File: src/rtl/mul_unit_if.sv
// Request/response bundle between the multiply decode (master) and mul_unit (slave).
// stall is the only combinational signal in the bundle.
interface mul_unit_if #(
    parameter int unsigned WIDTH = 32
);
    logic             start;
    logic [1:0]       op;
    logic [WIDTH-1:0] a;
    logic [WIDTH-1:0] b;
    logic             busy;
    logic             stall;
    logic             done;
    logic [WIDTH-1:0] result_lo;
    logic [WIDTH-1:0] result_hi;
    logic [3:0]       flags;

    modport master (
        output start, op, a, b,
        input  busy, stall, done, result_lo, result_hi, flags
    );

    modport slave (
        input  start, op, a, b,
        output busy, stall, done, result_lo, result_hi, flags
    );
endinterface

File: src/rtl/mul_unit.sv
// Iterative shift-add multiplier: MUL / UMULL / SMULL with N,Z flags.
// One bit of the multiplier per RUN cycle, then a sign-fix cycle, then a done pulse.
module mul_unit #(
    parameter int unsigned WIDTH = 32
) (
    input  logic       clk,
    input  logic       reset,
    mul_unit_if.slave  bus
);
    localparam int unsigned PW    = 2 * WIDTH;
    localparam int unsigned CNT_W = $clog2(WIDTH) + 1;
    localparam logic [CNT_W-1:0] LAST_CNT = CNT_W'(WIDTH - 1);

    typedef enum logic [1:0] {
        S_IDLE = 2'd0,
        S_RUN  = 2'd1,
        S_FIX  = 2'd2
    } state_e;

    state_e           state_q, state_d;
    logic [1:0]       op_q, op_d;
    logic [WIDTH-1:0] mcand_q, mcand_d;
    logic [WIDTH-1:0] mplier_q, mplier_d;
    logic             neg_q, neg_d;
    logic [PW-1:0]    acc_q, acc_d;
    logic [CNT_W-1:0] cnt_q, cnt_d;
    logic             busy_q, busy_d;
    logic             done_q, done_d;
    logic [WIDTH-1:0] res_lo_q, res_lo_d;
    logic [WIDTH-1:0] res_hi_q, res_hi_d;
    logic [3:0]       flags_q, flags_d;

    logic             req_smull;
    logic [WIDTH-1:0] a_mag, b_mag;
    logic [WIDTH:0]   sum;
    logic [PW-1:0]    prod;

    // Next-state and datapath
    always_comb begin
        state_d  = state_q;
        op_d     = op_q;
        mcand_d  = mcand_q;
        mplier_d = mplier_q;
        neg_d    = neg_q;
        acc_d    = acc_q;
        cnt_d    = cnt_q;
        done_d   = 1'b0;
        res_lo_d = res_lo_q;
        res_hi_d = res_hi_q;
        flags_d  = flags_q;

        req_smull = (bus.op == 2'b11);
        a_mag     = (req_smull && bus.a[WIDTH-1]) ? WIDTH'(-bus.a) : bus.a;
        b_mag     = (req_smull && bus.b[WIDTH-1]) ? WIDTH'(-bus.b) : bus.b;
        sum       = {1'b0, acc_q[PW-1:WIDTH]} + {1'b0, (mplier_q[0] ? mcand_q : '0)};
        prod      = neg_q ? PW'(-acc_q) : acc_q;

        unique case (state_q)
            S_IDLE: begin
                // done_q blocks a held start from retriggering in the done cycle
                if (bus.start && !done_q) begin
                    op_d     = bus.op;
                    mcand_d  = a_mag;
                    mplier_d = b_mag;
                    neg_d    = req_smull & (bus.a[WIDTH-1] ^ bus.b[WIDTH-1]);
                    acc_d    = '0;
                    cnt_d    = '0;
                    state_d  = S_RUN;
                end
            end
            S_RUN: begin
                acc_d    = {sum, acc_q[WIDTH-1:1]};
                mplier_d = mplier_q >> 1;
                cnt_d    = cnt_q + CNT_W'(1);
                if (cnt_q == LAST_CNT) begin
                    state_d = S_FIX;
                end
            end
            S_FIX: begin
                res_lo_d = prod[WIDTH-1:0];
                if (op_q[1]) begin
                    res_hi_d = prod[PW-1:WIDTH];
                    flags_d  = {prod[PW-1], (prod == '0), 2'b00};
                end else begin
                    res_hi_d = '0;
                    flags_d  = {prod[WIDTH-1], (prod[WIDTH-1:0] == '0), 2'b00};
                end
                done_d  = 1'b1;
                state_d = S_IDLE;
            end
            default: state_d = S_IDLE;
        endcase

        busy_d = (state_d != S_IDLE);
    end

    always_ff @(posedge clk) begin
        if (reset) begin
            state_q  <= S_IDLE;
            op_q     <= '0;
            mcand_q  <= '0;
            mplier_q <= '0;
            neg_q    <= 1'b0;
            acc_q    <= '0;
            cnt_q    <= '0;
            busy_q   <= 1'b0;
            done_q   <= 1'b0;
            res_lo_q <= '0;
            res_hi_q <= '0;
            flags_q  <= '0;
        end else begin
            state_q  <= state_d;
            op_q     <= op_d;
            mcand_q  <= mcand_d;
            mplier_q <= mplier_d;
            neg_q    <= neg_d;
            acc_q    <= acc_d;
            cnt_q    <= cnt_d;
            busy_q   <= busy_d;
            done_q   <= done_d;
            res_lo_q <= res_lo_d;
            res_hi_q <= res_hi_d;
            flags_q  <= flags_d;
        end
    end

    assign bus.busy      = busy_q;
    assign bus.done      = done_q;
    assign bus.result_lo = res_lo_q;
    assign bus.result_hi = res_hi_q;
    assign bus.flags     = flags_q;
    assign bus.stall     = busy_q | (bus.start & ~done_q);

endmodule

File: src/flat_wrapper.sv
// flat-port wrapper written by rule: the top's interface ports become plain ports
module mul_unit_flat 
#(
    parameter int unsigned WIDTH = 32
)
  (clk, reset, bus_start, bus_op, bus_a, bus_b, bus_busy, bus_stall, bus_done, bus_result_lo, bus_result_hi, bus_flags);
  mul_unit_if #(.WIDTH(WIDTH)) bus_i ();
  input  logic clk;
  input  logic reset;
  input wire logic [$bits(bus_i.start)-1:0] bus_start;
  input wire logic [$bits(bus_i.op)-1:0] bus_op;
  input wire logic [$bits(bus_i.a)-1:0] bus_a;
  input wire logic [$bits(bus_i.b)-1:0] bus_b;
  output wire logic [$bits(bus_i.busy)-1:0] bus_busy;
  output wire logic [$bits(bus_i.stall)-1:0] bus_stall;
  output wire logic [$bits(bus_i.done)-1:0] bus_done;
  output wire logic [$bits(bus_i.result_lo)-1:0] bus_result_lo;
  output wire logic [$bits(bus_i.result_hi)-1:0] bus_result_hi;
  output wire logic [$bits(bus_i.flags)-1:0] bus_flags;
  assign bus_i.start = bus_start;
  assign bus_i.op = bus_op;
  assign bus_i.a = bus_a;
  assign bus_i.b = bus_b;
  assign bus_busy = bus_i.busy;
  assign bus_stall = bus_i.stall;
  assign bus_done = bus_i.done;
  assign bus_result_lo = bus_i.result_lo;
  assign bus_result_hi = bus_i.result_hi;
  assign bus_flags = bus_i.flags;
  mul_unit #(.WIDTH(WIDTH)) u_core (.clk(clk), .reset(reset), .bus(bus_i));
endmodule
File: config.mk
export PLATFORM = asap7
export DESIGN_NAME = mul_unit_flat
export DESIGN_NICKNAME = d
export VERILOG_FILES = /design/src/rtl/mul_unit_if.sv /design/src/rtl/mul_unit.sv /design/src/flat_wrapper.sv
export SDC_FILE = /design/constraint.sdc
export NUM_CORES = 1
export LEC_CHECK = 0
export CORE_ASPECT_RATIO = 1.4
export CORE_MARGIN = 1.2
export CORE_UTILIZATION = 49
export CORNER = BC
export CTS_BUF_LIST = BUFx8_ASAP7_75t_R
export DETAILED_ROUTE_END_ITERATION = 10
export DONT_BUFFER_PORTS = 1
export GPL_ROUTABILITY_DRIVEN = 0
export PLACE_DENSITY_LB_ADDON = 0.05
export REMOVE_ABC_BUFFERS = 1
export SYNTH_ARGS = -nofsm -noshare
export SYNTH_HDL_FRONTEND = slang
export SYNTH_SLANG_ARGS = --single-unit
export TNS_END_PERCENT = 10
File: constraint.sdc
# times in ps, capacitances in fF
create_clock -name clk -period 640 [get_ports clk]
set_input_delay 64 -clock clk [delete_from_list [all_inputs] [get_ports clk]]
set_output_delay 64 -clock clk [all_outputs]
set_load 5 [all_outputs]
======== Word level (Yosys, flattened, before mapping) ========
Cells that the tools add are included.
word-level totals
  input bits .............................. 69
  word-level logic and storage cells ...... 54
  output and inout bits ................... 71
  register bits after elaboration ......... 209
cells by class
  mux-type cells .......................... 16
  equal/unequal tests ..................... 5
  add/subtract/negate cells ............... 5
  reductions and logical operators ........ 11
  bitwise gates (word level) .............. 5
operators with widths
  operator                                              number
  2-to-1 mux 32 bit                                     5
  2-to-1 mux 64 bit                                     2
  case mux 64 bit (2 select lines)                      1
  zero test 64 bit                                      1
  negation 32 bit                                       2
  negation 64 bit                                       1
  case mux 32 bit (2 select lines)                      1
  adder 32 x 32 -> 33 bit                               1
  zero test 32 bit                                      1
  case mux 6 bit (2 select lines)                       1
  adder 6 x 1 -> 6 bit (second input constant)          1
  equality test 6 x 5 -> 1 bit (second input constant)  1
  2-to-1 mux 6 bit                                      1
  equality test 2 bit (second input constant)           2
  2-to-1 mux 2 bit                                      2
  2-to-1 mux 4 bit                                      1
  case mux 2 bit (2 select lines)                       1
  AND reduction 2 bit                                   2
  nonzero test 2 bit                                    2
  logical AND 1 bit                                     3
  AND 1 bit                                             2
  equality test 2 x 1 -> 1 bit (second input constant)  1
  zero test 2 bit                                       1
  != test 2 x 1 -> 1 bit (second input constant)        1
  other kinds (5)                                       5

======== Logic depth before layout (Yosys ltp) ========
Gate-level depths: netlist of run 1.
  word-level depth ........................ 5
  depth in mapped cells ................... 20
  depth with buffers taken out ............ 13

======== Least setup slack after synthesis of run 1 ========
OpenSTA, ideal clock, no wires.
  path kind ............................... reg-to-reg
  from .................................... register u_core.mplier_q[0]
  to ...................................... register u_core.acc_q[57]
  path slack .............................. 139.0 ps
  required time ........................... 625.0 ps
  stages on the path, launching flop included .. 21
  arrival ................................. 486.0 ps
  library setup time ...................... 15.0 ps
  period minus slack after synthesis ...... 501.0 ps
  buffers on the path ..................... 7
  path through ............................ DFFHQNx1 > BUFx2 > BUFx2 > BUFx2 > BUFx2 > BUFx2 > BUFx2 > BUFx2 > OR3x1 > INVx1 > FAx1 > OR4x1 > OA21x2 > AO21x1 > AOI211x1 > OA31x2 > OAI21x1 > AO211x2 > NAND2x1 > AND5x1 > OR3x1
on the way
  cells in the longest elaborated chain, start to end .. 3
RTL lines
  element                           RTL line         text
  start, declared                   mul_unit.sv:23   logic [WIDTH-1:0] mplier_q, mplier_d;
  start signal, assigned            mul_unit.sv:115  mplier_q <= mplier_d;
  2-to-1 mux 32 bit                 mul_unit.sv:55   sum = {1'b0, acc_q[PW-1:WIDTH]} + {1'b0, (mplier_q[0] ? mcand_q : '0)};
  adder 32 x 32 -> 33 bit           mul_unit.sv:55
  case mux 64 bit (2 select lines)  mul_unit.sv:58   unique case (state_q)
  end signal, assigned              mul_unit.sv:104  acc_q <= '0;
  end signal, assigned              mul_unit.sv:117  acc_q <= acc_d;
  end, declared                     mul_unit.sv:25   logic [PW-1:0] acc_q, acc_d;
No other way between the ends.
A chain may end at the register's enable or synchronous reset.

======== Final worst setup path of run 1 ========
  from .................................... register u_core.mplier_q[0]
  to ...................................... register u_core.acc_q[58]
Same word-level chain as after synthesis.

==> results of run 1 <==
-- cell usage in the layout (no fill, tap or decap), types with 3 or more instances in the layout --
| cell | n |
|---|---|
| AO211x2 | 3 |
| NOR3x1 | 3 |
| AO22x1 | 15 |
| OA211x2 | 65 |
| AND4x1 | 53 |
| BUFx2 | 3 |
| XOR2x2 | 40 |
| OR5x1 | 8 |
| MAJx2 | 19 |
| OA222x2 | 21 |
| AO21x1 | 103 |
| OR3x1 | 52 |
| OAI21x1 | 31 |
| INVx1 | 111 |
| BUFx3 | 9 |
| OA31x2 | 3 |
| AOI21x1 | 12 |
| AOI211x1 | 4 |
| BUFx8 | 31 |
| AO221x1 | 5 |
| OAI22x1 | 78 |
| AO32x1 | 13 |
| INVx2 | 7 |
| AND3x1 | 54 |
| AND5x1 | 17 |
| AND2x2 | 107 |
| DFFHQNx1 | 204 |
| AO31x2 | 3 |
| NAND2x1 | 70 |
| AOI22x1 | 5 |
| XNOR2x1 | 5 |
| XNOR2x2 | 121 |
| OA22x2 | 13 |
| OA21x2 | 49 |
| NOR2x1 | 84 |
| OR4x1 | 18 |
| OR2x2 | 46 |
-- final cells by class --
| class | instances | area, um2 | share of cell area, % |
|---|---|---|---|
| inverters | 108 | 4.74 | 2.30 |
| flip-flops and latches | 206 | 60.1 | 29.2 |
| well taps | 176 | 5.13 | 2.50 |
| multi-input cells | 1127 | 128 | 62.4 |
| clock buffers | 31 | 5.42 | 2.64 |
| repair buffers | 13 | 1.15 | 0.560 |
| clock inverters | 12 | 0.671 | 0.326 |
| tie cells | 2 | 0.0875 | 0.0426 |
-- repair_timing --
item	CTS	global route
hold buffers	3	0
gates resized for setup	0	0
endpoints found under the hold margin	4	0
-- per-layer routing --
layer / part of all wire, % / GRT usage (%) / up-vias
M1: - / - / 5372
M2: 37 / 21.3 / 7849
M3: 52 / 22.9 / 616
M4: 7.2 / 2.75 / 118
M5: 4.0 / 2.77 / 0
M6: 0 / 0 / 0
M7: 0 / 0 / -
-- worst max-delay path by stage --
stage                  startpoint               end  slack, ps  depth (start not counted)
2_1_floorplan  u_core.mplier_q[0]  u_core.acc_q[57]        114                         13
3_3_place_gp   u_core.mplier_q[0]  u_core.acc_q[57]        254                         10
3_5_place_dp   u_core.mplier_q[0]  u_core.acc_q[58]        251                         10
4_1_cts        u_core.mplier_q[0]  u_core.acc_q[58]        246                         10
5_1_grt        u_core.mplier_q[0]  u_core.acc_q[58]        227                         10
6_report       u_core.mplier_q[0]  u_core.acc_q[58]        238                         10
-- report_power, final --
group	switching [mW]	leakage [nW]	internal, mW	total [mW]
combinational	0.0777	104	0.0799	0.158
clock	0.183	5.08	0.223	0.406
sequential	0.0241	33.9	0.511	0.535
total	0.284	143	0.814	1.10
-- through the flow --
step / cell area, um2 / util [%] / hold slack [ps] / power, mW
floorplan: 193 / - / 38.8 / 0.691
global placement: 199 / 48.8 / 40.5 / 0.706
CTS: 206 / 50.4 / 0.371 / 1.10
finish: 206 / 50.4 / 8.33 / 1.10
detailed placement: 199 / 48.8 / 40.3 / 0.706
global route: 206 / 50.4 / 3.22 / 1.13
-- registers in the layout, indices dropped and copies added, names as in the netlist, 2 cells and up --
register              count
u_core.acc_q             64
u_core.bus.result_hi     32
u_core.bus.result_lo     32
u_core.mcand_q           32
u_core.mplier_q          32
u_core.cnt_q              6
u_core.bus.flags          2
u_core.state_q            2
-- worst min-delay path, delay by kind of cell --
family	cells	cell delay [ps]
compound gates	1	11
buf+inv	2	8
-- cell usage after synthesis, drive strengths merged (4+ instances only) --
master	instances
NAND2	70
AND2	107
OAI22	78
OAI21	31
NOR2	84
OA222	21
AND3	54
AND4	53
OR2	46
AO32	13
AOI21	12
OR3	53
OA22	13
XNOR2	126
OR4	19
INV	108
AOI22	5
AO22	15
AO221	5
AO21	103
AOI211	4
BUF	147
OA211	65
XOR2	40
DFFHQN	206
OA21	49
AND5	17
MAJ	19
OR5	8
-- cells by family after synthesis --
group / Yosys count / synth area share, %
DFF: 206 / 29.5
AOI/OAI and AO/OA: 426 / 25.4
other: 1 / 0.0215
buffers and inverters: 255 / 7.58
and+or+nand+nor: 515 / 23.1
xor gates and xnor gates: 166 / 13.1
adders and majority gates: 20 / 1.32
==> metrics.txt, run 1 <==
Synth area leaders DFFHQNx1 (29%), XNOR2x2 (9.5%), OAI22x1 (5.6%); crit path buf inv count 2; Hold WC Path Type in -> reg; worst hold path depth 3; worst reg2reg startpoint u_core.mplier_q[0]; Lkg Pwr 143 nW; WL final between 4000 and 5000 um; Worst Setup Path Type reg -> reg; Post-CTS Setup Bufs 0; Rows 88; Clock Skew 7.03 ps; share of layout cells above drive strength 1 36.6%; Initial Util around 50%; H-tree levels 1; slowest stage cell on the critical path DFFHQNx2; worst slack at placement 251 ps; Post-Syn Instances 1589; M4 Wirelength 334 um; vias around 14k; die extent in y 26.5 um; top cell type's share of synthesized area 29.5%; CTS max path bufs 3; hold wc startpoint bus_b[31]; area leader, netlist DFFHQNx1; total negative slack 0 ps; Port Buffers 0; RSZ-0062 raised after global routing false; largest delay contributor family on the critical path compound AO/OA/AOI/OAI gates; Startpoint Class flop; largest net degree at the start of global routing 63; worst reg2reg endpoint u_core.acc_q[58]; Pwr Density 5340 nW/um2; core area 408 um2; Syn-to-layout area delta 0.873%; Tcrit/Tclk final between 60% and 70%; clock slew at reported path FFs 12 ps; Slew Limit Fails 0; post-synthesis async set-or-reset flop share 0%; worst-case reg-to-reg path depth 10; Sink Count 206; FILL cells 2181; M3 Routed Length around 2400 um; Mapped Area 204 um2; antenna cell count 0; Clock Latency Late Sink 66 ps; top_reg_cell synth DFFHQNx1; Crit path largest cell delay 82 ps; reg2reg setup slack 238 ps; Ports 140; HPWL after detailed placement 3450 um; vias in the first global route 12.4k; die area 521 um2; M2 wire length 1690 um; final worst slack 238 ps; CP Cell Sequence BUFx3 > INVx1 > AO32x1 > AO221x1 > AO21x1 > AO21x1 > AO221x1 > AO21x1 > XNOR2x2 > OAI22x1; peak supply drop 0.00158 V; Hold Violations, Final 0; first-pass GRT wire length 6920 um; Synth Register Bits 206; Least-Margin Pin Slew 216 ps; max_slew headroom ~32%; vias per inst 8.33; Setup Viol. Count Final 0; f_max 2.49 GHz; CTS tree done; fin cells 1675; clock root cell BUFx8; CP Data Required Time 688 ps; Die Wd 19.6 um; final antenna-violating net count 0; Remaining Overflow, GRT 0; Max-cap violations 0; number of DRC markers in iteration 0 312; Final min period between 400 and 500 ps; register area share after synthesis 29.5%; detailed-router iteration count before antenna repair 4; syn avg cell area 0.128 um2; Tot GR Track Use 10.3%; Worst Hold Path EP u_core.mplier_q[31]; CTS buffer count 25; CP Max Fanout 50; status finished, final reports clean; Setup crit end kind flop; drc violations 0; arrival time worst endpoint 450 ps; Yosys warning count 1; Placed Cells 1629; final net count 1553; WL per Instance 2.76 um; Most Frequent Cell on Critical Path AO21x1; synth unique cells 39
(Power assumes the default switching activity.)
==> inputs of run 2 (changes only) <==
ABC_AREA = 1   (was default)
clock period = 390 ps   (was 640 ps; I/O delays follow)
==> run 2 against run 1 <==
  * Clock skew decreased by 1.9 ps
  * Wire length rose by 18%
  * Die area increased by 8.8%
  * Sequential power grew 60%
  * Highest routed layer unchanged
==> metrics.txt, run 2 <==
status finished, final reports clean; Power Internal about 1.3 mW; syn avg cell area 0.112 um2; top_reg_cell synth DFFHQNx1; max reg flops 64; FILL cells 2601; Ports between 100 and 150; final net count roughly 2.1k; worst slack at placement 79.6 ps; area leader, netlist DFFHQNx1; CP Max Fanout 26; crit path buf inv count 4; Remaining Overflow, GRT 0; core area 452 um2; worst-case reg-to-reg path depth 9; H-tree levels 1; clock slew at reported path FFs 13 ps; final antenna-violating net count 0; Port Buffers 0; M2 wire length approximately 2000 um; Pwr Density roughly 7900 nW/um2; WL final 5440 um; M4 Wirelength 348 um; Post-Syn Instances 1997; Final min period 309 ps; post-synthesis async set-or-reset flop share 0%; Max-cap violations 0; CTS tree done; Setup crit end kind flop; Worst path depth 9; vias per inst around 7.2; synth unique cells 42; WL per Instance ~2.4 um; P_sw 538 uW; Hold WC Path Type in -> reg; Placed Cells 2111; Tot GR Track Use 11.4%; register area share after synthesis 26.8%; arrival time worst endpoint 367 ps; Clock Skew approximately 5.2 ps; fin cells 2263; slowest stage cell on the critical path INVx1; Rows 93; top cell type's share of synthesized area 26.8%; Most Frequent Cell on Critical Path INVx1; drc violations 0; number of DRC markers in iteration 0 171; Slew Limit Fails 0; clock root cell BUFx8; CTS buffer count 24; Post-synth top cells INVx1 (308), NAND2x1 (233), NOR2x1 (231); Syn-to-layout area delta 6.23%; clock group share of total power between 30% and 40%; Multi-input gate area 143 um2; Worst Setup Path Type reg -> reg; die extent in y 27.7 um; f_max 3.24 GHz; HPWL after detailed placement 4200 um; Crit path largest cell delay 79 ps; Clock Latency Late Sink 64 ps; most numerous cell in the Yosys netlist INVx1; Die Wd 20.5 um; total negative slack 0 ps; CTS max path bufs 3; Yosys warning count 1; largest net degree at the start of global routing 104; Lkg Pwr 162 nW; Initial Util 49.6%; antenna cell count 0; worst hold path depth 4; largest delay contributor family on the critical path buffers and inverters; Mapped Area 224 um2; Startpoint Class flop; share of layout cells above drive strength 1 between 20% and 30%; first-pass GRT wire length ~8000 um; FF/Latch Area approximately 60 um2; Tcrit/Tclk final 79.1%; commonest non-fill, non-tap cells in the layout INVx1 (315), NAND2x1 (233), NOR2x1 (231); Least-Margin Pin Slew 172 ps; Hold Violations, Final 0; final hold slack roughly 4.6 ps; Seq pwr share 45.7%; Synth Register Bits a little over 200; Sink Count approximately 200; CP Cell Sequence INVx1 > NOR2x1 > BUFx3 > NOR2x1 > AND2x2 > INVx1 > OA21x2 > INVx1 > AND2x2; final worst slack between 80 and 90 ps; M3 Routed Length 2930 um; peak supply drop approximately 0.0031 V; die area 567 um2; CP Data Required Time 449 ps; logic gate share of total power 19.7%; # resized after CTS 0; detailed-router iteration count before antenna repair 4; Largest Register u_core.acc_q; Setup Viol. Count Final 0; RSZ-0062 raised after global routing false; Net Sw Frac 28.7%; vias 16.4k; max_slew headroom 46.3%; commonest non-fill, non-tap cell in the layout INVx1; vias in the first global route 15.4k; Synth area leaders DFFHQNx1 (27%), NAND2x1 (9.1%), NOR2x1 (9.0%)
run 2: per-layer routing:
layer / part of all wire (%) / vias to the layer above / track usage, %
M1: - / 6600 / -
M2: 36 / 9008 / 23.5
M3: 54 / 631 / 26.4
M4: 6.4 / 112 / 2.20
M5: 3.3 / 0 / 2.59
M6: 0 / 0 / 0
M7: 0 / - / 0
run 2: worst min-delay path, delay by kind of cell:
kind	cells	cell delay (ps)
AOI/OAI and AO/OA	2	29
and+or+nand+nor	2	12
run 2: stage by stage:
stage	power [mW]	cell area (um2)	utilization, %
global placement	1.22	224	49.6
detailed placement	1.22	224	49.6
CTS	1.88	238	52.6
global route	1.93	238	52.7
floorplan	1.17	217	-
finish	1.88	238	52.7
run 2: kinds of logic after synthesis:
logic type | Yosys count | synth area share [%]
simple gates | 703 | 28.7
other cells | 1 | 0.0195
xor+xnor | 97 | 6.96
fa+ha+maj | 3 | 0.208
buf+inv | 408 | 9.40
flops | 206 | 26.8
compound gates | 579 | 27.9
run 2: area by class of cell:
type	count	share of cell area (%)
Multi-Input combinational cell	1382	60.0
Sequential cell	206	25.3
Inverter	315	5.85
Timing Repair Buffer	128	4.10
Tap cell	186	2.28
Clock buffer	29	2.13
Clock inverter	15	0.337
Tie cell	2	0.0368
run 2: path summary, 6_finish.rpt:
check                                       start             endpoint  slack (ps)
worst max-delay path            u_core.state_q[1]      u_core.cnt_q[4]          81
worst min-delay path                    bus_b[14]  u_core.mplier_q[16]           5
worst max register to register  u_core.state_q[1]      u_core.cnt_q[4]          81
worst min register to register   u_core.acc_q[32]     u_core.acc_q[32]          44
run 2: repair_timing:
| item | CTS | global route |
|---|---|---|
| endpoints found under the hold margin | 62 | 2 |
| setup buffers | 0 | 0 |
| hold buffers | 106 | 2 |
run 2: power groups by stage:
| stage | sequential (mW) | combinational, mW | clock, mW |
|---|---|---|---|
| floorplan | 0.886 | 0.288 | 0 |
| global placement | 0.882 | 0.336 | 0 |
| detailed placement | 0.883 | 0.337 | 0 |
| CTS | 0.858 | 0.370 | 0.654 |
| global route | 0.858 | 0.388 | 0.682 |
| finish | 0.858 | 0.370 | 0.649 |
==> inputs of run 3 (changes only) <==
clock period = 290 ps   (was 390 ps; I/O delays follow)
==> run 3 against run 2 <==
  * Combinational power is 45% higher
  * Clock-buffer cell count is 5 higher
  * Non-clock buffer count is 93 higher
  * Cell count is 4.2% higher
  * Largest power group unchanged
==> metrics.txt, run 3 (synthesis gave the netlist of run 2 again) <==
M3 GRT Util between 20% and 30%; drc violations 0; arrival time worst endpoint 340 ps; Slew Limit Fails 0; Port Buffers 0; detailed-router iteration count before antenna repair 4; Tcrit/Tclk final just under 100%; commonest non-fill, non-tap cells in the layout INVx1 (310), NAND2x1 (233), NOR2x1 (231); clock root cell BUFx8; RSZ-0062 raised after global routing false; Tot GR Track Use 11.8%; number of DRC markers in iteration 0 300; Pwr Density 10800 nW/um2; WL per Instance 2.37 um; Clock Latency Late Sink 65 ps; clock slew at reported path FFs roughly 12 ps; # resized after CTS 0; Die Wd 20.5 um; total negative slack 0 ps; max reg flops 64; reg2reg setup slack 9 ps; HPWL after detailed placement 4360 um; Hold WC Path Type in -> reg; final worst slack 9.08 ps; worst reg2reg startpoint u_core.acc_q[0]; Largest Register u_core.acc_q; commonest non-fill, non-tap cell in the layout INVx1; Syn-to-layout area delta 9.89%; die extent in y 27.7 um; antenna cell count 0; peak supply drop 0.00357 V; Final min period 281 ps; first-pass GRT wire length 8410 um; Sink Count 206; H-tree levels 1; f_max 3.56 GHz; Rows 93; Most Crowded Layer GR M3; Max-cap violations 0; M2 track demand over resource 23.6%; Least-Margin Pin Slew approximately 170 ps; core area around 450 um2; vias in the first global route 15.8k; worst reg2reg endpoint u_core.bus.flags[2]; final net count 2223; vias 16.8k; status finished, final reports clean; Worst Setup Path Type reg -> reg; CTS buffer count 25; die area 567 um2; Initial Util roughly half; Setup Viol. Count Final 0; final core occ 54.5%; vias per inst ~7.1; WL final approximately 5600 um; fin cells 2357; Hold Violations, Final 0; Setup crit end u_core.bus.flags[2]; Ports 140; worst slack at placement roughly 8.2 ps; CP Data Required Time 349 ps; Remaining Overflow, GRT 0; largest net degree at the start of global routing 66; share of layout cells above drive strength 1 30.1%; routing usage on M4 2.22%; Startpoint Class flop; Setup crit end kind flop; Lkg Pwr roughly 170 nW; final antenna-violating net count 0; CTS tree done; Worst Setup SP u_core.acc_q[0]; CTS max path bufs 3; worst-case reg-to-reg path depth 14; CP Max Fanout 6; Placed Cells 2139; hold wc startpoint bus_b[16]; Clock Skew 4.58 ps; max_slew headroom around 46%
-- run 3: worst min path at each step --
stage,slack [ps],cells past startpoint,endpoint
2_1_floorplan,24,1,u_core.bus.flags[2]
3_3_place_gp,31,1,u_core.mplier_q[24]
3_5_place_dp,31,1,u_core.mplier_q[24]
4_1_cts,0.08,4,u_core.mplier_q[16]
5_1_grt,2,4,u_core.mplier_q[16]
6_report,5,4,u_core.mplier_q[16]
-- run 3: timing repair --
| action | in CTS | in global routing |
|---|---|---|
| hold endpoints to repair | 70 | 0 |
| setup buffers | 0 | 0 |
| hold buffers | 173 | 0 |
-- run 3: layout make-up --
cell class	instances	area [um2]
multi-input combinational	1382	143
timing repair buffer	221	17.2
inverter	315	13.9
sequential	206	60.1
clock buffer	34	5.95
fill	2549	206
tie	2	0.0875
clock inverter	11	0.700
tap	186	5.42
-- run 3: routing by layer --
layer / share of wire [%] / wire length, um
M6: 0 / 0
M7: 0 / 0
M4: 6.9 / 383
M5: 3.2 / 178
M2: 35 / 1960
M3: 55 / 3060
-- run 3: worst max-delay path, stage by stage, from the launching register on --
cell      delay, ps
DFFHQNx1         44
NAND2x1          24
NOR2x2           20
NAND2x2          24
OAI21x1          24
NAND2x1          23
NOR2x1           13
XOR2x2           28
NOR2x1           12
NAND2x1          12
NOR2x1           11
NAND2x1          11
OAI21x1           8
NAND2x1          11
AOI21x1           7
-- run 3: report_power, final --
group | switching (mW) | internal (mW) | leakage [nW]
clock network | 0.426 | 0.541 | 5.60
registers | 0.0224 | 1.13 | 33.8
logic | 0.302 | 0.234 | 130
total | 0.750 | 1.90 | 169
-- run 3: metrics by stage --
step	instance area, um2	hold slack [ps]	total power [mW]
3_5_place_dp	227	31.3	1.65
3_3_place_gp	227	30.8	1.64
5_1_grt	246	1.70	2.72
4_1_cts	246	0.0766	2.66
2_1_floorplan	217	23.7	1.58
6_report	246	4.60	2.65
